[src/rtl/pipe_ctrl_pkg.sv]
// Shared types and constants for the pipeline hazard controller.
package pipe_ctrl_pkg;

    localparam int unsigned REG_ADDR_W = 5;
    localparam logic [REG_ADDR_W-1:0] ZERO_REG = 5'd0;

    typedef enum logic {
        RUN     = 1'b0,
        MD_BUSY = 1'b1
    } ctrl_state_t;

    // True when a Decode source operand actually reads the register that Execute writes.
    // x0 is hardwired to zero, so it can never create a dependency.
    function automatic logic reg_hit(
        input logic                  use_src,
        input logic [REG_ADDR_W-1:0] src,
        input logic [REG_ADDR_W-1:0] dst
    );
        return use_src && (src == dst) && (dst != ZERO_REG);
    endfunction

endpackage

[src/rtl/sat_counter.sv]
// Saturating up-counter for performance monitoring; it sticks at all-ones instead of wrapping.
module sat_counter #(
    parameter int unsigned W = 32
) (
    input  logic         clk,
    input  logic         rst_n,
    input  logic         inc,
    output logic [W-1:0] count
);

    // Count one per cycle with inc asserted, holding once every bit is set.
    always_ff @(posedge clk or negedge rst_n) begin
        if (!rst_n) begin
            count <= '0;
        end else if (inc && (count != {W{1'b1}})) begin
            count <= count + W'(1);
        end
    end

endmodule

[src/rtl/pipe_hazard_ctrl.sv]
// Hazard and sequencing controller for the 5-stage core: drives PC / IF-ID / ID-EX
// enables and flushes from branch, mul/div, load-use and fetch-wait events.
module pipe_hazard_ctrl
    import pipe_ctrl_pkg::*;
#(
    parameter int unsigned MD_LATENCY = 4,
    parameter int unsigned CNT_W      = 32
) (
    input  logic             clk,
    input  logic             rst_n,
    input  logic [4:0]       id_rs1,
    input  logic [4:0]       id_rs2,
    input  logic             id_use_rs1,
    input  logic             id_use_rs2,
    input  logic [4:0]       ex_rd,
    input  logic             ex_is_load,
    input  logic             ex_is_muldiv,
    input  logic             ex_branch_taken,
    input  logic             imem_ready,
    output logic             pc_en,
    output logic             ifid_en,
    output logic             ifid_flush,
    output logic             idex_flush,
    output logic             ex_hold,
    output logic [CNT_W-1:0] stall_cnt,
    output logic [CNT_W-1:0] flush_cnt
);

    // The RUN cycle that sees the mul/div is its first Execute cycle, so the busy
    // countdown starts two short of the full latency (one for RUN, one for the exit cycle).
    localparam int unsigned MD_W = (MD_LATENCY > 2) ? $clog2(MD_LATENCY) : 1;
    localparam logic [MD_W-1:0] MD_INIT = MD_W'(MD_LATENCY - 2);

    ctrl_state_t     state;
    ctrl_state_t     state_next;
    logic [MD_W-1:0] md_cnt;
    logic [MD_W-1:0] md_cnt_next;
    logic            load_use;
    logic            flush_inc;
    logic            stall_inc;

    // Load-use compare: a load in Execute whose result is read by the instruction in Decode.
    always_comb begin
        load_use = ex_is_load &&
                   (reg_hit(id_use_rs1, id_rs1, ex_rd) || reg_hit(id_use_rs2, id_rs2, ex_rd));
    end

    // State and mul/div countdown register; reset drops straight back to RUN.
    always_ff @(posedge clk or negedge rst_n) begin
        if (!rst_n) begin
            state  <= RUN;
            md_cnt <= '0;
        end else begin
            state  <= state_next;
            md_cnt <= md_cnt_next;
        end
    end

    // Next-state and control outputs; RUN resolves events in branch > mul/div > load-use > fetch-wait order.
    always_comb begin
        pc_en       = 1'b1;
        ifid_en     = 1'b1;
        ifid_flush  = 1'b0;
        idex_flush  = 1'b0;
        ex_hold     = 1'b0;
        flush_inc   = 1'b0;
        state_next  = state;
        md_cnt_next = md_cnt;
        case (state)
            RUN: begin
                if (ex_branch_taken) begin
                    ifid_flush = 1'b1;
                    idex_flush = 1'b1;
                    flush_inc  = 1'b1;
                end else if (ex_is_muldiv) begin
                    pc_en       = 1'b0;
                    ifid_en     = 1'b0;
                    ex_hold     = 1'b1;
                    state_next  = MD_BUSY;
                    md_cnt_next = MD_INIT;
                end else if (load_use) begin
                    pc_en      = 1'b0;
                    ifid_en    = 1'b0;
                    idex_flush = 1'b1;
                end else if (!imem_ready) begin
                    pc_en      = 1'b0;
                    ifid_flush = 1'b1;
                end
            end
            MD_BUSY: begin
                if (md_cnt != '0) begin
                    pc_en       = 1'b0;
                    ifid_en     = 1'b0;
                    ex_hold     = 1'b1;
                    md_cnt_next = md_cnt - MD_W'(1);
                end else begin
                    state_next = RUN;
                end
            end
            default: begin
                state_next = RUN;
            end
        endcase
    end

    // Performance counter increment strobes.
    always_comb begin
        stall_inc = ~pc_en;
    end

    sat_counter #(.W(CNT_W)) u_stall_cnt (
        .clk   (clk),
        .rst_n (rst_n),
        .inc   (stall_inc),
        .count (stall_cnt)
    );

    sat_counter #(.W(CNT_W)) u_flush_cnt (
        .clk   (clk),
        .rst_n (rst_n),
        .inc   (flush_inc),
        .count (flush_cnt)
    );

endmodule

[config.mk]
export PLATFORM = asap7
export DESIGN_NAME = pipe_hazard_ctrl
export DESIGN_NICKNAME = d
export VERILOG_FILES = /design/src/rtl/pipe_ctrl_pkg.sv /design/src/rtl/sat_counter.sv /design/src/rtl/pipe_hazard_ctrl.sv
export SDC_FILE = /design/constraint.sdc
export NUM_CORES = 1
export LEC_CHECK = 0
export BUFFER_PORTS_ARGS = -buffer_cell BUFx2_ASAP7_75t_R
export CELL_PAD_IN_SITES_DETAIL_PLACEMENT = 2
export CELL_PAD_IN_SITES_GLOBAL_PLACEMENT = 2
export CORE_AREA = 1 1 13.5 13.7
export CORNER = TC
export CTS_CLUSTER_DIAMETER = 50
export DETAILED_ROUTE_END_ITERATION = 8
export DIE_AREA = 0 0 14.5 14.7
export PLACE_DENSITY = 0.81
export SYNTH_ARGS = -nofsm -noshare
export SYNTH_HDL_FRONTEND = slang
export SYNTH_HIERARCHICAL = 1
export SYNTH_MINIMUM_KEEP_SIZE = 0
export SYNTH_SLANG_ARGS = --single-unit
export TNS_END_PERCENT = 50
[constraint.sdc]
# times in ps, capacitances in fF
create_clock -name clk -period 460 [get_ports clk]
set_input_delay 69 -clock clk [delete_from_list [all_inputs] [get_ports clk]]
set_output_delay 69 -clock clk [all_outputs]
set_load 0.5 [all_outputs]
[asap7_excerpts/config.mk]
# Some lines of asap7/config.mk
# The design's config.mk overrides what is set with ?=.
export DONT_USE_CELLS          = *x1p*_ASAP7* *xp*_ASAP7*
export DONT_USE_CELLS          += SDF* ICG*
export MIN_ROUTING_LAYER       ?= M2
export MIN_CLK_ROUTING_LAYER   ?= M4
export MAX_ROUTING_LAYER       ?= M7
[asap7_excerpts/tech.lef]
# Some lines of asap7/lef/asap7_tech_1x_201209.lef
LAYER M2
  TYPE ROUTING ;
  DIRECTION HORIZONTAL ;
  WIDTH 0.018 ;
  PITCH 0.045 0.036 ;
END M2
LAYER M3
  TYPE ROUTING ;
  DIRECTION VERTICAL ;
  PITCH 0.036 ;
  WIDTH 0.018 ;
END M3
LAYER M4
  TYPE ROUTING ;
  DIRECTION HORIZONTAL ;
  PITCH 0.048 ;
  WIDTH 0.024 ;
END M4
LAYER M5
  TYPE ROUTING ;
  DIRECTION VERTICAL ;
  PITCH 0.048 ;
  WIDTH 0.024 ;
END M5
LAYER M6
  TYPE ROUTING ;
  DIRECTION HORIZONTAL ;
  PITCH 0.064 ;
  WIDTH 0.032 ;
END M6
LAYER M7
  TYPE ROUTING ;
  DIRECTION VERTICAL ;
  PITCH 0.064 ;
  WIDTH 0.032 ;
  TYPE ROUTING ;
  DIRECTION VERTICAL ;
END M7
# Some lines of asap7/lef/asap7sc7p5t_28_R_1x_220121a.lef
SITE asap7sc7p5t
  CLASS CORE ;
  SIZE 0.054 BY 0.270 ;
END asap7sc7p5t
[asap7_excerpts/setRC.tcl]
# Some lines of asap7/setRC.tcl
# kohm/um and fF/um, for estimates until the routed wires are extracted.
set_layer_rc -layer M2 -resistance 4.62311E-02 -capacitance 1.84542E-01
set_layer_rc -layer M3 -resistance 3.63251E-02 -capacitance 1.53955E-01
set_layer_rc -layer M4 -resistance 2.03083E-02 -capacitance 1.89434E-01
set_layer_rc -layer M5 -resistance 1.93005E-02 -capacitance 1.71593E-01
set_layer_rc -layer M6 -resistance 1.18619E-02 -capacitance 1.76146E-01
set_layer_rc -layer M7 -resistance 1.25311E-02 -capacitance 1.47030E-01
set_wire_rc -signal -resistance 3.23151E-02 -capacitance 1.73323E-01
set_wire_rc -clock -resistance 5.13971E-02 -capacitance 1.44549E-01
[asap7_excerpts/cells.lib]
/* An excerpt, not the whole library; the values are those that the flow read. It holds, for a
   selection of cell families, the type with the most instances after synthesis of run 1. It also
   covers part of the worst setup path after layout of run 1. Some of that path's arcs have their
   delay table, with only the index points near the path's slews and loads. Where several tables fit
   an arc's edges, the slowest sets its delay; tables that set no delay on this path are left out.
   The other tables are samples, cut to their first index points. Units and nominal conditions, the
   same in each file, are given once. Other cells, attributes and tables are omitted. */
/* asap7/lib/NLDM/asap7sc7p5t_INVBUF_RVT_TT_nldm_220122.lib.gz */
library (asap7sc7p5t_INVBUF_RVT_TT_nldm_211120) {
  delay_model : table_lookup;
  capacitive_load_unit (1,ff);
  leakage_power_unit : "1pW";
  time_unit : "1ps";
  voltage_unit : "1V";
  input_threshold_pct_fall : 50;
  input_threshold_pct_rise : 50;
  nom_temperature : 25;
  nom_voltage : 0.7;
  output_threshold_pct_fall : 50;
  output_threshold_pct_rise : 50;
  slew_lower_threshold_pct_fall : 10;
  slew_lower_threshold_pct_rise : 10;
  slew_upper_threshold_pct_fall : 90;
  slew_upper_threshold_pct_rise : 90;
  operating_conditions (PVT_0P7V_25C) {
    process : 1;
    temperature : 25;
    voltage : 0.7;
  }
  lu_table_template (delay_template_7x7_x1) {
    variable_1 : input_net_transition;
    variable_2 : total_output_net_capacitance;
  }
  cell (BUFx3_ASAP7_75t_R) {
    area : 0.08748;
    pin (Y) {
      direction : output;
      function : "A";
      timing () {
        related_pin : "A";
        timing_sense : positive_unate;
        timing_type : combinational;
        cell_rise (delay_template_7x7_x1) {
          index_1 ("20, 40, 80");
          index_2 ("5.76, 11.52, 23.04");
          values ( \
            "26.961, 34.7612, 50.1283", \
            "32.3295, 40.228, 55.5787", \
            "39.5581, 47.4627, 62.842" \
          );
        }
      }
    }
    pin (A) {
      direction : input;
      capacitance : 0.62959;
    }
  }
  cell (INVx1_ASAP7_75t_R) {
    area : 0.04374;
    leakage_power () {
      value : 51.1588;
    }
    pin (Y) {
      direction : output;
      function : "!A";
    }
    pin (A) {
      direction : input;
      capacitance : 0.619928;
    }
  }
}
/* asap7/lib/NLDM/asap7sc7p5t_SEQ_RVT_TT_nldm_220123.lib */
library (asap7sc7p5t_SEQ_RVT_TT_nldm_220123) {
  lu_table_template (delay_template_7x7) {
    variable_1 : input_net_transition;
    variable_2 : total_output_net_capacitance;
  }
  power_lut_template (passive_power_template_7x1) {
    variable_1 : input_transition_time;
  }
  cell (DFFASRHQNx1_ASAP7_75t_R) {
    area : 0.37908;
    leakage_power () {
      value : 288.555;
    }
    pin (QN) {
      direction : output;
      function : "IQN";
      timing () {
        related_pin : "CLK";
        timing_sense : non_unate;
        timing_type : rising_edge;
        cell_fall (delay_template_7x7) {
          index_1 ("20, 40");
          index_2 ("1.44, 2.88, 5.76");
          values ( \
            "63.2169, 72.3062, 85.7377", \
            "68.8819, 77.9739, 91.4094" \
          );
        }
      }
    }
    pin (CLK) {
      direction : input;
      capacitance : 0.462899;
      internal_power () {
        when : "(!D * !RESETN * !SETN * !QN)";
        rise_power (passive_power_template_7x1) {
          index_1 ("5, 10, 20");
          values ( \
            "0.267014, 0.264108, 0.259228" \
          );
        }
      }
    }
    pin (D) {
      direction : input;
      capacitance : 0.561679;
    }
    pin (RESETN) {
      direction : input;
      capacitance : 0.73979;
    }
    pin (SETN) {
      direction : input;
      capacitance : 1.07945;
    }
    ff (IQN,IQNN) {
      clear : "!SETN";
      clocked_on : "CLK";
      next_state : "!D";
      preset : "!RESETN";
    }
  }
}
/* asap7/lib/NLDM/asap7sc7p5t_SIMPLE_RVT_TT_nldm_211120.lib.gz */
library (asap7sc7p5t_SIMPLE_RVT_TT_nldm_211120) {
  lu_table_template (delay_template_7x7_x1) {
    variable_1 : input_net_transition;
    variable_2 : total_output_net_capacitance;
  }
  cell (NOR2x1_ASAP7_75t_R) {
    area : 0.08748;
    pin (Y) {
      direction : output;
      function : "(!A * !B)";
      timing () {
        related_pin : "A";
        timing_sense : negative_unate;
        timing_type : combinational;
        cell_fall (delay_template_7x7_x1) {
          index_1 ("40, 80, 160");
          index_2 ("1.44, 2.88");
          values ( \
            "21.9899, 28.065", \
            "29.4085, 37.7984", \
            "39.8485, 51.2644" \
          );
        }
      }
    }
    pin (A) {
      direction : input;
      capacitance : 1.00136;
    }
    pin (B) {
      direction : input;
      capacitance : 1.01718;
    }
  }
  cell (NOR3x1_ASAP7_75t_R) {
    area : 0.16038;
    pin (Y) {
      direction : output;
      function : "(!A * !B * !C)";
      timing () {
        related_pin : "B";
        timing_sense : negative_unate;
        timing_type : combinational;
        cell_rise (delay_template_7x7_x1) {
          index_1 ("20, 40");
          index_2 ("5.76, 11.52");
          values ( \
            "35.5244, 58.1951", \
            "40.5982, 63.3694" \
          );
        }
      }
    }
    pin (A) {
      direction : input;
      capacitance : 1.31584;
    }
    pin (B) {
      direction : input;
      capacitance : 1.27821;
    }
    pin (C) {
      direction : input;
      capacitance : 1.2352;
    }
  }
  cell (OR4x1_ASAP7_75t_R) {
    area : 0.10206;
    leakage_power () {
      value : 88.8269;
    }
    pin (Y) {
      direction : output;
      function : "(A) + (B) + (C) + (D)";
      timing () {
        related_pin : "B";
        timing_sense : positive_unate;
        timing_type : combinational;
        cell_fall (delay_template_7x7_x1) {
          index_1 ("40, 80, 160");
          index_2 ("2.88, 5.76");
          values ( \
            "52.866, 63.899", \
            "60.4896, 71.8317", \
            "72.185, 83.6649" \
          );
        }
      }
    }
    pin (A) {
      direction : input;
      capacitance : 0.596175;
    }
    pin (B) {
      direction : input;
      capacitance : 0.551855;
    }
    pin (C) {
      direction : input;
      capacitance : 0.547777;
    }
    pin (D) {
      direction : input;
      capacitance : 0.567232;
    }
  }
  cell (XNOR2x2_ASAP7_75t_R) {
    area : 0.16038;
    leakage_power () {
      value : 236.537;
    }
    pin (Y) {
      direction : output;
      function : "(A * B) + (!A * !B)";
      timing () {
        related_pin : "B";
        timing_sense : negative_unate;
        timing_type : combinational;
        when : "!A";
        cell_rise (delay_template_7x7_x1) {
          index_1 ("20, 40");
          index_2 ("1.44, 2.88, 5.76");
          values ( \
            "32.7222, 36.0274, 42.0367", \
            "37.669, 40.9712, 46.978" \
          );
        }
      }
    }
    pin (A) {
      direction : input;
      capacitance : 0.972655;
    }
    pin (B) {
      direction : input;
      capacitance : 0.940348;
    }
  }
}
# The excerpt's cells in the synthesized netlist of run 1

Cells by type:

| cell type        | number | area (µm²) |
|---|---|---|
| INVx1            | 73     | 3.193 |
| DFFASRHQNx1      | 67     | 25.398 |
| OR4x1            | 49     | 5.001 |
| XNOR2x2          | 34     | 5.453 |
| NOR2x1           | 23     | 2.012 |
| NOR3x1           | 4      | 0.642 |
| BUFx3            | 4      | 0.350 |
| other types (18) | 143    | 14.609 |
| total            | 397    | 56.658 |

# Worst setup path after layout of run 1, arc by arc

With extracted wires. A load is pins plus wire; the timer also models wire resistance, so a delay can differ from the table's value at that load.

Path kind: register -> register
Launch clock arrival: 61.3 ps

Arc by arc:

| cell type   | pins      | edges        | input wire delay (ps) | input transition (ps) | fanout | output load (fF) | cell delay (ps) |
|---|---|---|---|---|---|---|---|
| DFFASRHQNx1 | CLK to QN | rise to fall | 0.0                   | 20.5                  | 6      | 5.13             | 82.8 |
| OR4x1       | B to Y    | fall to fall | 0.3                   | 54.7                  | 6      | 4.83             | 62.6 |
| OR4x1       | B to Y    | fall to fall | 1.1                   | 45.0                  | 4      | 3.51             | 56.1 |
| NOR3x1      | B to Y    | fall to rise | 0.2                   | 34.2                  | 10     | 7.77             | 46.9 |
| BUFx3       | A to Y    | rise to rise | 0.3                   | 77.8                  | 15     | 11.31            | 45.5 |
| NOR2x1      | A to Y    | rise to fall | 2.2                   | 41.3                  | 2      | 2.26             | 25.6 |
| XNOR2x2     | B to Y    | fall to rise | 0.1                   | 27.2                  | 1      | 0.63             | 32.6 |

Arrival: 417.8 ps
Required time: 503.8 ps
Slack: 86.0 ps

==> results of run 1 <==
-- worst min path at each step --
| stage | end | slack (ps) | cells past startpoint |
|---|---|---|---|
| 5_1_grt | md_cnt[1] | 41 | 3 |
| 4_1_cts | md_cnt[1] | 44 | 3 |
| 2_1_floorplan | md_cnt[0] | 48 | 0 |
| 6_report | u_flush_cnt/count[2] | 42 | 2 |
| 3_3_place_gp | md_cnt[0] | 61 | 1 |
| 3_5_place_dp | md_cnt[0] | 61 | 1 |
-- registers in the layout, summed over array words and instances, names as in the netlist --
register,flops
md_cnt,2
state,1
u_flush_cnt/count,32
u_stall_cnt/count,32
-- power by group through the flow --
| stage | clock [mW] | combinational (mW) | sequential, mW |
|---|---|---|---|
| 2_1_floorplan | 0 | 0.108 | 0.202 |
| 3_3_place_gp | 0 | 0.147 | 0.213 |
| 3_5_place_dp | 0 | 0.150 | 0.214 |
| 4_1_cts | 0.135 | 0.151 | 0.210 |
| 5_1_grt | 0.140 | 0.159 | 0.213 |
| 6_report | 0.133 | 0.149 | 0.210 |
-- through the flow --
stage	cell area, um^2	hold WS [ps]	utilization (%)
4_1_cts	70.09	43.76	45.24
6_report	70.09	42.07	45.24
5_1_grt	70.09	41.43	45.24
3_3_place_gp	68.19	60.87	44.01
3_5_place_dp	68.19	61.08	44.01
2_1_floorplan	59.46	47.84	-
-- kinds of logic (layout without fill, tap and decap cells) --
| logic type | count (synthesis) | in the layout | share of synthesized area, % |
|---|---|---|---|
| AND/OR/NAND/NOR | 157 | 157 | 27.25 |
| buffers and inverters | 85 | 184 | 7.283 |
| flip-flops | 67 | 67 | 44.83 |
| AO/OA/AOI/OAI | 45 | 45 | 8.929 |
| XOR/XNOR | 40 | 40 | 11.48 |
| other | 3 | 67 | 0.2316 |
-- synthesized netlist by cell type --
cell type,count
NOR2x1,23
AOI21x1,15
OA21x2,12
INVx1,73
OA22x2,2
AO32x2,1
OAI22x1,1
OAI21x1,2
AND3x1,7
OR5x1,20
AND5x1,2
XNOR2x1,6
OR4x1,49
AOI22x1,4
DFFASRHQNx1,67
BUFx2,8
XNOR2x2,34
AND2x2,8
TIEHIx1,3
BUFx3,4
AND4x1,4
AO21x1,8
OR3x1,29
NOR3x1,4
OR2x2,11
-- final cells by class --
| cell class | count | area share, % |
|---|---|---|
| Clock buffer | 16 | 2.704 |
| Inverter | 73 | 4.556 |
| Multi-Input combinational cell | 242 | 38.53 |
| Sequential cell | 67 | 36.24 |
| Tap cell | 92 | 3.828 |
| Tie cell | 67 | 4.181 |
| Timing Repair Buffer | 95 | 9.965 |
-- layer usage --
metal,wire length [um],up-vias,track usage [%]
M1,-,1615,-
M6,0,0,0
M5,48,0,2.852
M4,107,54,2.661
M7,0,-,0
M3,681,221,16.45
M2,544,2453,17.62
==> flow_metrics.py, run 1 <==
metrics = {
    "synth": {
        "synth_area_per_cell_um2": 0.1427,
        "synth_cells": 397,
        "yosysTopAreaCellShare_pct": 44.83,
        "yosysTopAreaCell": "DFFASRHQNx1",
        "ys_seq_area_share_pct": 44.83,
        "yosys-top-cells-area": "DFFASRHQNx1 (45%), XNOR2x2 (9.6%), OR4x1 (8.8%), INVx1 (5.6%), OR3x1 (4.5%)",
        "ys_seq_elements": 67,
        "ys_types": 25,
        "syn-cell-area_um2": 56.66,
        "yosysWarnings": 34,
    },
    "critical_path": {
        "cp-startpoint": "u_stall_cnt/count[9]",
        "cp_max_fo": 15,
        "required_ps": 504,
        "worstRegToRegCells": 6,
        "worstPathArrival_ps": 418,
        "worstSetupEndpointType": "flop",
        "r2r_end": "u_stall_cnt/count[5]",
        "crit_slowest_cell": "DFFASRHQNx1",
        "cp.depth": 6,
        "crit_end": "u_stall_cnt/count[5]",
        "crit_path_cell_trace": "OR4x1 -> OR4x1 -> NOR3x1 -> BUFx3 -> NOR2x1 -> XNOR2x2",
        "rrSetupSlack_ps": 86,
        "path_delay_family": "simple AND/OR/NAND/NOR gates",
        "crit_buf_inv": 1,
        "crit_top_cell": "OR4x1",
        "reg2reg_from": "u_stall_cnt/count[9]",
        "cp-start-kind": "flop",
        "cp_slowest_stage_delay_ps": 83,
        "crit_type": "reg -> reg",
    },
    "sta": {
        "layout_worst_path_cycle_share_pct": 81.30,
        "max-slew-margin-rel_pct": 25.51,
        "setup_slack_ps": 86.03,
        "tightest_slew_ps": 238.4,
        "hold_viol_final": 0,
        "max_freq_mhz": 2674,
        "drv_slew": 0,
        "tns_ps": 0,
        "period_needed_ps": 374.0,
        "rsz0062_at_grt": "false",
        "setup_viol": 0,
        "skew_ps": 3.971,
    },
    "global_route": {
        "grt_overflow": 0,
        "grt_max_degree": 68,
        "grtUsageTotal_pct": 8.105,
        "grt_pass1_wl_um": 2199,
        "grt_pass1_vias": 4290,
    },
    "power_and_ir_drop": {
        "switching_share_pct": 32.97,
        "comb_power_share_pct": 30.3,
        "internal_power_mw": 0.3293,
        "power_mw": 0.4914,
        "clkPwrFrac_pct": 27.0,
        "power_density_mw_per_mm2": 7012,
        "leakage_nw": 53.84,
        "p_sw_mw": 0.1620,
        "ir_worst_vdd_mv": 1.659,
        "power_frac_seq_pct": 42.7,
    },
    "placed_design": {
        "hpwl_um": 1091,
        "globalplace.congestion": 0.5332,
        "numPortBuffers": 91,
        "dp_slack_ps": 45.82,
        "placed_cells": 636,
    },
    "routing": {
        "drc": 0,
        "wirelength_um": 1382,
        "num_vias": 4343,
        "dr.pass1.iters": 3,
        "ant_nets": 0,
        "drtIter0Drc": 77,
        "vias_per_cell": 6.661,
        "wl_per_cell_um": 2.120,
    },
    "clock_tree": {
        "htreeDepth": 3,
        "cts_tree": "built",
        "clock-sinks": 67,
        "root_buffer": "BUFx4",
        "hold_buffers": 0,
        "clk_pin_slew_ps": 22,
        "clock_latency_ps": 62,
        "cts_setup_buffers": 0,
        "cts_buffers": 9,
        "cts_resized": 0,
        "clk_path_buf_depth": 2,
    },
    "finish": {
        "fin_cells": 652,
        "fillCellCount": 1030,
        "diodes": 0,
        "final_cell_mix": "BUFx2 (94), INVx1 (73), DFFASRHQNx1 (67), TIEHIx1 (67), OR4x1 (49)",
        "layout_commonest_cell": "BUFx2",
        "drive_gt1_share_pct": 31.96,
        "multi_input_area_um2": 27.00,
        "seq_area_um2": 25.40,
        "syn_to_final_growth_pct": 23.70,
        "nets": 578,
    },
    "die": {
        "die_area_um2": 213.2,
        "placementRows": 46,
        "pin_count": 92,
        "core_area_um2": 154.9,
        "die_h_um": 14.70,
        "die_w_um": 14.50,
        "start_util_pct": 36.57,
    },
    "min_path": {
        "hp-class": "in -> async",
    },
    "flow_run": {
        "maxCapViolCount": 0,
    },
    "run_status": {
        "status": "complete, no violations",
    },
}
Note: power is estimated with default switching activity, not from simulation.
==> run 2: changes to the inputs <==
Settings changed: ABC_AREA set to 1, CORE_AREA 1 1 13.5 13.7 to 1 1 15.9 16.1, DIE_AREA 0 0 14.5 14.7 to 0 0 16.9 17.1.
Clock period 460 ps to 350 ps, I/O delays scaled along.
==> flow_metrics.py, run 2 <==
metrics = {
    "synth": {
        "yosysTopAreaCell": "DFFASRHQNx1",
        "synth_ff_type": "DFFASRHQNx1",
        "syn-cell-area_um2": 83.18,
        "synth_cells": 655,
        "synth_area_per_cell_um2": 0.1270,
        "ys_types": 28,
        "yosysTopAreaCellShare_pct": 30.53,
        "async_flop_share_pct": 100.0,
        "yosysWarnings": 34,
        "ys_seq_area_share_pct": 30.53,
        "ys_seq_elements": 67,
        "synthTopCellsByCount": "NAND2x1 (136), NOR2x1 (129), INVx1 (91), DFFASRHQNx1 (67), XOR2x2 (43)",
        "yosys-top-cells-area": "DFFASRHQNx1 (31%), NAND2x1 (14%), NOR2x1 (14%), XOR2x2 (8.3%), OAI21x1 (4.9%)",
        "synth_most_common_cell": "NAND2x1",
    },
    "sta": {
        "max_freq_mhz": 2989,
        "rsz0062_at_grt": "false",
        "hold_viol_final": 0,
        "max-slew-margin-rel_pct": 69.19,
        "setup_viol": 0,
        "skew_ps": 4.323,
        "tightest_slew_ps": 98.59,
        "period_needed_ps": 334.5,
        "layout_worst_path_cycle_share_pct": 95.58,
        "setup_slack_ps": 15.47,
        "hold_ws_ps": 13.85,
        "drv_slew": 0,
    },
    "finish": {
        "final_cell_mix": "NAND2x1 (135), NOR2x1 (129), BUFx2 (93), INVx1 (90)",
        "drive_gt1_share_pct": 29.91,
        "layout_commonest_cell": "NAND2x1",
        "diodes": 0,
        "top_regs": "u_flush_cnt/count (32), u_stall_cnt/count (32), md_cnt (2)",
        "syn_to_final_growth_pct": 20.68,
        "nets": 876,
    },
    "power_and_ir_drop": {
        "power_mw": 0.8372,
        "ir_worst_vdd_mv": 2.095,
        "leakage_nw": 75.87,
        "power_density_mw_per_mm2": 8340,
    },
    "routing": {
        "vias_per_cell": 6.098,
        "ant_nets": 0,
        "dr.pass1.iters": 4,
        "wl_per_cell_um": 2.114,
        "wirelength_um": 2042,
        "num_vias": 5891,
        "drtIter0Drc": 92,
        "drc": 0,
    },
    "global_route": {
        "grtUsageTotal_pct": 8.819,
        "grt_pass1_vias": 6115,
        "grt_pass1_wl_um": 3259,
        "grt_overflow": 0,
        "grt_max_degree": 49,
    },
    "critical_path": {
        "reg2reg_from": "u_stall_cnt/count[18]",
        "crit_buf_inv": 1,
        "cp_slowest_stage_delay_ps": 72,
        "crit_slowest_cell": "DFFASRHQNx1",
        "crit_path_cell_trace": "NOR2x1 -> NAND2x1 -> NOR2x1 -> NAND2x2 -> INVx2 -> NAND2x2 -> NAND2x1 -> XOR2x2",
        "path_delay_family": "simple AND/OR/NAND/NOR gates",
        "cp_max_fo": 11,
        "cp-start-kind": "flop",
        "worstRegToRegCells": 8,
        "worstPathArrival_ps": 380,
        "rrSetupSlack_ps": 15,
        "r2r_end": "u_stall_cnt/count[3]",
        "crit_type": "reg -> reg",
        "required_ps": 395,
        "worstSetupEndpointType": "flop",
    },
    "clock_tree": {
        "clk_pin_slew_ps": 24,
        "clock_latency_ps": 64,
        "clock-sinks": 67,
        "htreeDepth": 3,
        "cts_setup_buffers": 0,
        "cts_tree": "built",
        "clk_path_buf_depth": 2,
        "cts_buffers": 9,
        "root_buffer": "BUFx4",
    },
    "die": {
        "die_area_um2": 289.0,
        "start_util_pct": 37.72,
        "pin_count": 92,
        "core_area_um2": 220.5,
        "die_h_um": 17.10,
        "die_w_um": 16.90,
        "placementRows": 55,
    },
    "flow_run": {
        "maxCapViolCount": 0,
    },
    "run_status": {
        "status": "complete, no violations",
    },
    "min_path": {
        "hp-class": "in -> async",
    },
    "placed_design": {
        "numPortBuffers": 91,
        "hpwl_um": 1731,
        "globalplace.congestion": 0.5785,
        "dp_slack_ps": -4.604,
    },
}
==> run 2: changes by cell type in the layout (fill, tap and decap cells not counted), moves of 32 or more <==
cell / previous run / this run
BUFx3: 4 / 36
NAND2x1: 0 / 135
NOR2x1: 23 / 129
OAI21x1: 2 / 35
OR4x1: 49 / 0
XOR2x2: 0 / 43
==> run 2: worst max-delay path by stage <==
stage          slack [ps]  cells after the start                    end                  start
2_1_floorplan         0.3                     14  u_stall_cnt/count[13]              id_rs2[0]
3_3_place_gp            6                     14  u_stall_cnt/count[11]               ex_rd[3]
3_5_place_dp           -5                     14  u_stall_cnt/count[11]               ex_rd[1]
4_1_cts                16                      7   u_stall_cnt/count[3]   u_stall_cnt/count[6]
5_1_grt               0.9                      7   u_stall_cnt/count[3]   u_stall_cnt/count[6]
6_report               15                      8   u_stall_cnt/count[3]  u_stall_cnt/count[18]
==> run 2: worst reg2reg max path: stages (launching register included) <==
cell         delay (ps)
DFFASRHQNx1          72
NOR2x1               29
NAND2x1              30
NOR2x1               33
NAND2x2              31
INVx2                17
NAND2x2              39
NAND2x1              26
XOR2x2               38
==> run 2: metal layers <==
| layer | share of wire, % | wire [um] | global-route usage, % |
|---|---|---|---|
| M5 | 2.1 | 42 | 1.916 |
| M2 | 41 | 833 | 19.93 |
| M7 | 0 | 0 | 0 |
| M3 | 50 | 1022 | 18.03 |
| M6 | 0 | 0 | 0 |
| M4 | 7.0 | 143 | 3.070 |
==> run 2: power breakdown <==
part	total (mW)	internal, mW	switching (mW)
Clock	0.164	0.0834	0.0811
Sequential	0.271	0.217	0.0540
Combinational	0.402	0.170	0.231
==> run 2: stage by stage <==
step | area [um^2] | util (%) | setup TNS [ps] | instances
3_3_place_gp | 98.66 | 44.74 | 0 | 951
2_1_floorplan | 86.05 | - | 0 | 719
5_1_grt | 100.4 | 45.52 | 0 | 966
6_report | 100.4 | 45.52 | 0 | 966
3_5_place_dp | 98.66 | 44.74 | -10.01 | 951
4_1_cts | 100.4 | 45.52 | 0 | 966
==> run 2: area by class of cell <==
class | count | area [um^2]
Tie cell | 67 | 2.931
Inverter | 94 | 4.199
Clock inverter | 1 | 0.07290
Clock buffer | 13 | 1.575
Timing Repair Buffer | 131 | 10.29
Multi-Input combinational cell | 483 | 52.71
Tap cell | 110 | 3.208
Fill cell | 1487 | 120.1
Sequential cell | 67 | 25.40
==> run 2: cells by family (layout without fill, tap and decap cells) <==
kind of cell    count (synthesis)  after routing  share of synthesized area [%]
buf+inv                       102            239                          6.012
compound gates                 64             64                          8.869
simple gates                  362            362                          43.37
other cells                     3             67                         0.1578
xor+xnor                       57             57                          11.06
flops                          67             67                          30.53
==> run 2: timing repair <==
action,CTS,global route
setup endpoints to repair,0,0
resized for setup,0,0
endpoints found under the hold margin,19,0
hold buffers,1,0
==> run 3: changes to the inputs <==
Clock period 350 ps to 360 ps, I/O delays scaled along.
==> flow_metrics.py, run 3 (synthesis gave the netlist of run 2 again) <==
metrics = {
    "run_status": {
        "status": "complete, no violations",
    },
    "die": {
        "start_util_pct": 37.72,
        "die_h_um": 17.10,
        "core_area_um2": 220.5,
        "die_area_um2": 289.0,
        "pin_count": 92,
        "placementRows": 55,
        "die_w_um": 16.90,
    },
    "sta": {
        "period_needed_ps": 338.8,
        "setup_slack_ps": 21.21,
        "max-slew-margin-rel_pct": 59.78,
        "skew_ps": 4.399,
        "hold_viol_final": 0,
        "layout_worst_path_cycle_share_pct": 94.11,
        "drv_slew": 0,
        "max_freq_mhz": 2952,
        "tightest_slew_ps": 128.7,
        "rsz0062_at_grt": "false",
        "setup_viol": 0,
    },
    "placed_design": {
        "numPortBuffers": 91,
        "hpwl_um": 1696,
        "globalplace.congestion": 0.5908,
        "dp_slack_ps": -6.017,
        "place_area_um2": 97.53,
    },
    "global_route": {
        "grt_max_degree": 42,
        "grt_overflow": 0,
        "grtUsageTotal_pct": 8.782,
        "grt_pass1_vias": 6011,
        "grt_pass1_wl_um": 3188,
    },
    "critical_path": {
        "cp_max_fo": 11,
        "path_delay_family": "simple AND/OR/NAND/NOR gates",
        "worstSetupEndpointType": "flop",
        "crit_path_cell_trace": "NOR2x2 -> NAND2x2 -> NOR2x2 -> AND2x4 -> NAND2x2 -> NAND2x1 -> XOR2x2",
        "required_ps": 411,
        "crit_slowest_cell": "DFFASRHQNx1",
        "worstPathArrival_ps": 389,
        "cp_slowest_stage_delay_ps": 82,
        "crit_buf_inv": 0,
        "cp-start-kind": "flop",
        "crit_type": "reg -> reg",
    },
    "finish": {
        "drive_gt1_share_pct": 28.79,
        "fin_util_pct": 45.03,
        "diodes": 0,
        "nets": 862,
        "seq_area_um2": 25.40,
        "fillCellCount": 1491,
        "multi_input_area_um2": 52.65,
        "top_regs": "u_flush_cnt/count (32), u_stall_cnt/count (32), md_cnt (2)",
        "layout_commonest_cell": "NAND2x1",
        "final_cell_area_um2": 99.30,
        "syn_to_final_growth_pct": 19.39,
        "final_cell_mix": "NAND2x1 (136), NOR2x1 (129), BUFx2 (92), INVx1 (90)",
    },
    "routing": {
        "vias_per_cell": 6.142,
        "ant_nets": 0,
        "drc": 0,
        "wl_per_cell_um": 2.136,
        "dr.pass1.iters": 4,
        "num_vias": 5859,
        "wirelength_um": 2038,
        "drtIter0Drc": 76,
    },
    "clock_tree": {
        "htreeDepth": 3,
        "cts_tree": "built",
        "cts_buffers": 9,
        "clock_latency_ps": 65,
        "hold_buffers": 0,
        "clk_pin_slew_ps": 25,
        "clock-sinks": 67,
        "clk_path_buf_depth": 2,
        "cts_resized": 0,
        "cts_setup_buffers": 0,
        "root_buffer": "BUFx4",
    },
    "power_and_ir_drop": {
        "power_density_mw_per_mm2": 8137,
        "ir_worst_vdd_mv": 1.974,
        "leakage_nw": 73.94,
    },
    "min_path": {
        "hp-class": "in -> async",
    },
    "flow_run": {
        "maxCapViolCount": 0,
    },
}
==> run 3: cell count changes in the layout (fill, tap and decap cells not counted), sizes merged <==
cell,before,now
BUF,144,130
INV,95,97
==> run 3: final timing paths <==
path / slack [ps] / start / cells after the start / endpoint
max in group asynchronous: 252 / rst_n / 2 / u_stall_cnt/count[21]
min reg2reg: 62 / u_stall_cnt/count[31] / 1 / u_stall_cnt/count[31]
max: 21 / u_flush_cnt/count[0] / 7 / u_flush_cnt/count[3]
min: 6 / rst_n / 1 / u_flush_cnt/count[4]
max reg2reg: 21 / u_flush_cnt/count[0] / 7 / u_flush_cnt/count[3]
min in group clk: 44 / ex_branch_taken / 4 / state
==> run 3: metrics by stage <==
stage / setup TNS, ps / hold slack (ps) / std cells / power (mW)
floorplan: 0 / 32.84 / 719 / 0.5396
global placement: 0 / 62.19 / 938 / 0.6410
detailed placement: -6.017 / 62.64 / 938 / 0.6505
CTS: 0 / 5.652 / 954 / 0.8163
global route: 0 / 4.928 / 954 / 0.8439
finish: 0 / 5.834 / 954 / 0.8080
==> run 3: routing by layer <==
layer / share of wire [%] / track usage [%] / wire length (um)
M6: 0 / 0 / 0
M4: 6.8 / 3.043 / 138
M2: 41 / 20.02 / 842
M7: 0 / 0 / 0
M3: 50 / 17.85 / 1018
M5: 1.9 / 1.902 / 38
==> run 3: area by class of cell <==
type	count	area share, %
multi-input cells	483	53.02
clock buffers	13	1.556
clock inverters	3	0.2349
flip-flops and latches	67	25.58
inverters	94	4.228
tie cells	67	2.951
well taps	110	3.230
repair buffers	117	9.206
==> run 3: report_power, final <==
group          switching (mW)  internal (mW)  total [mW]
Clock                  0.0863         0.0811       0.167
Combinational           0.220          0.156       0.376
Sequential             0.0533          0.211       0.264
Total                   0.360          0.448       0.808
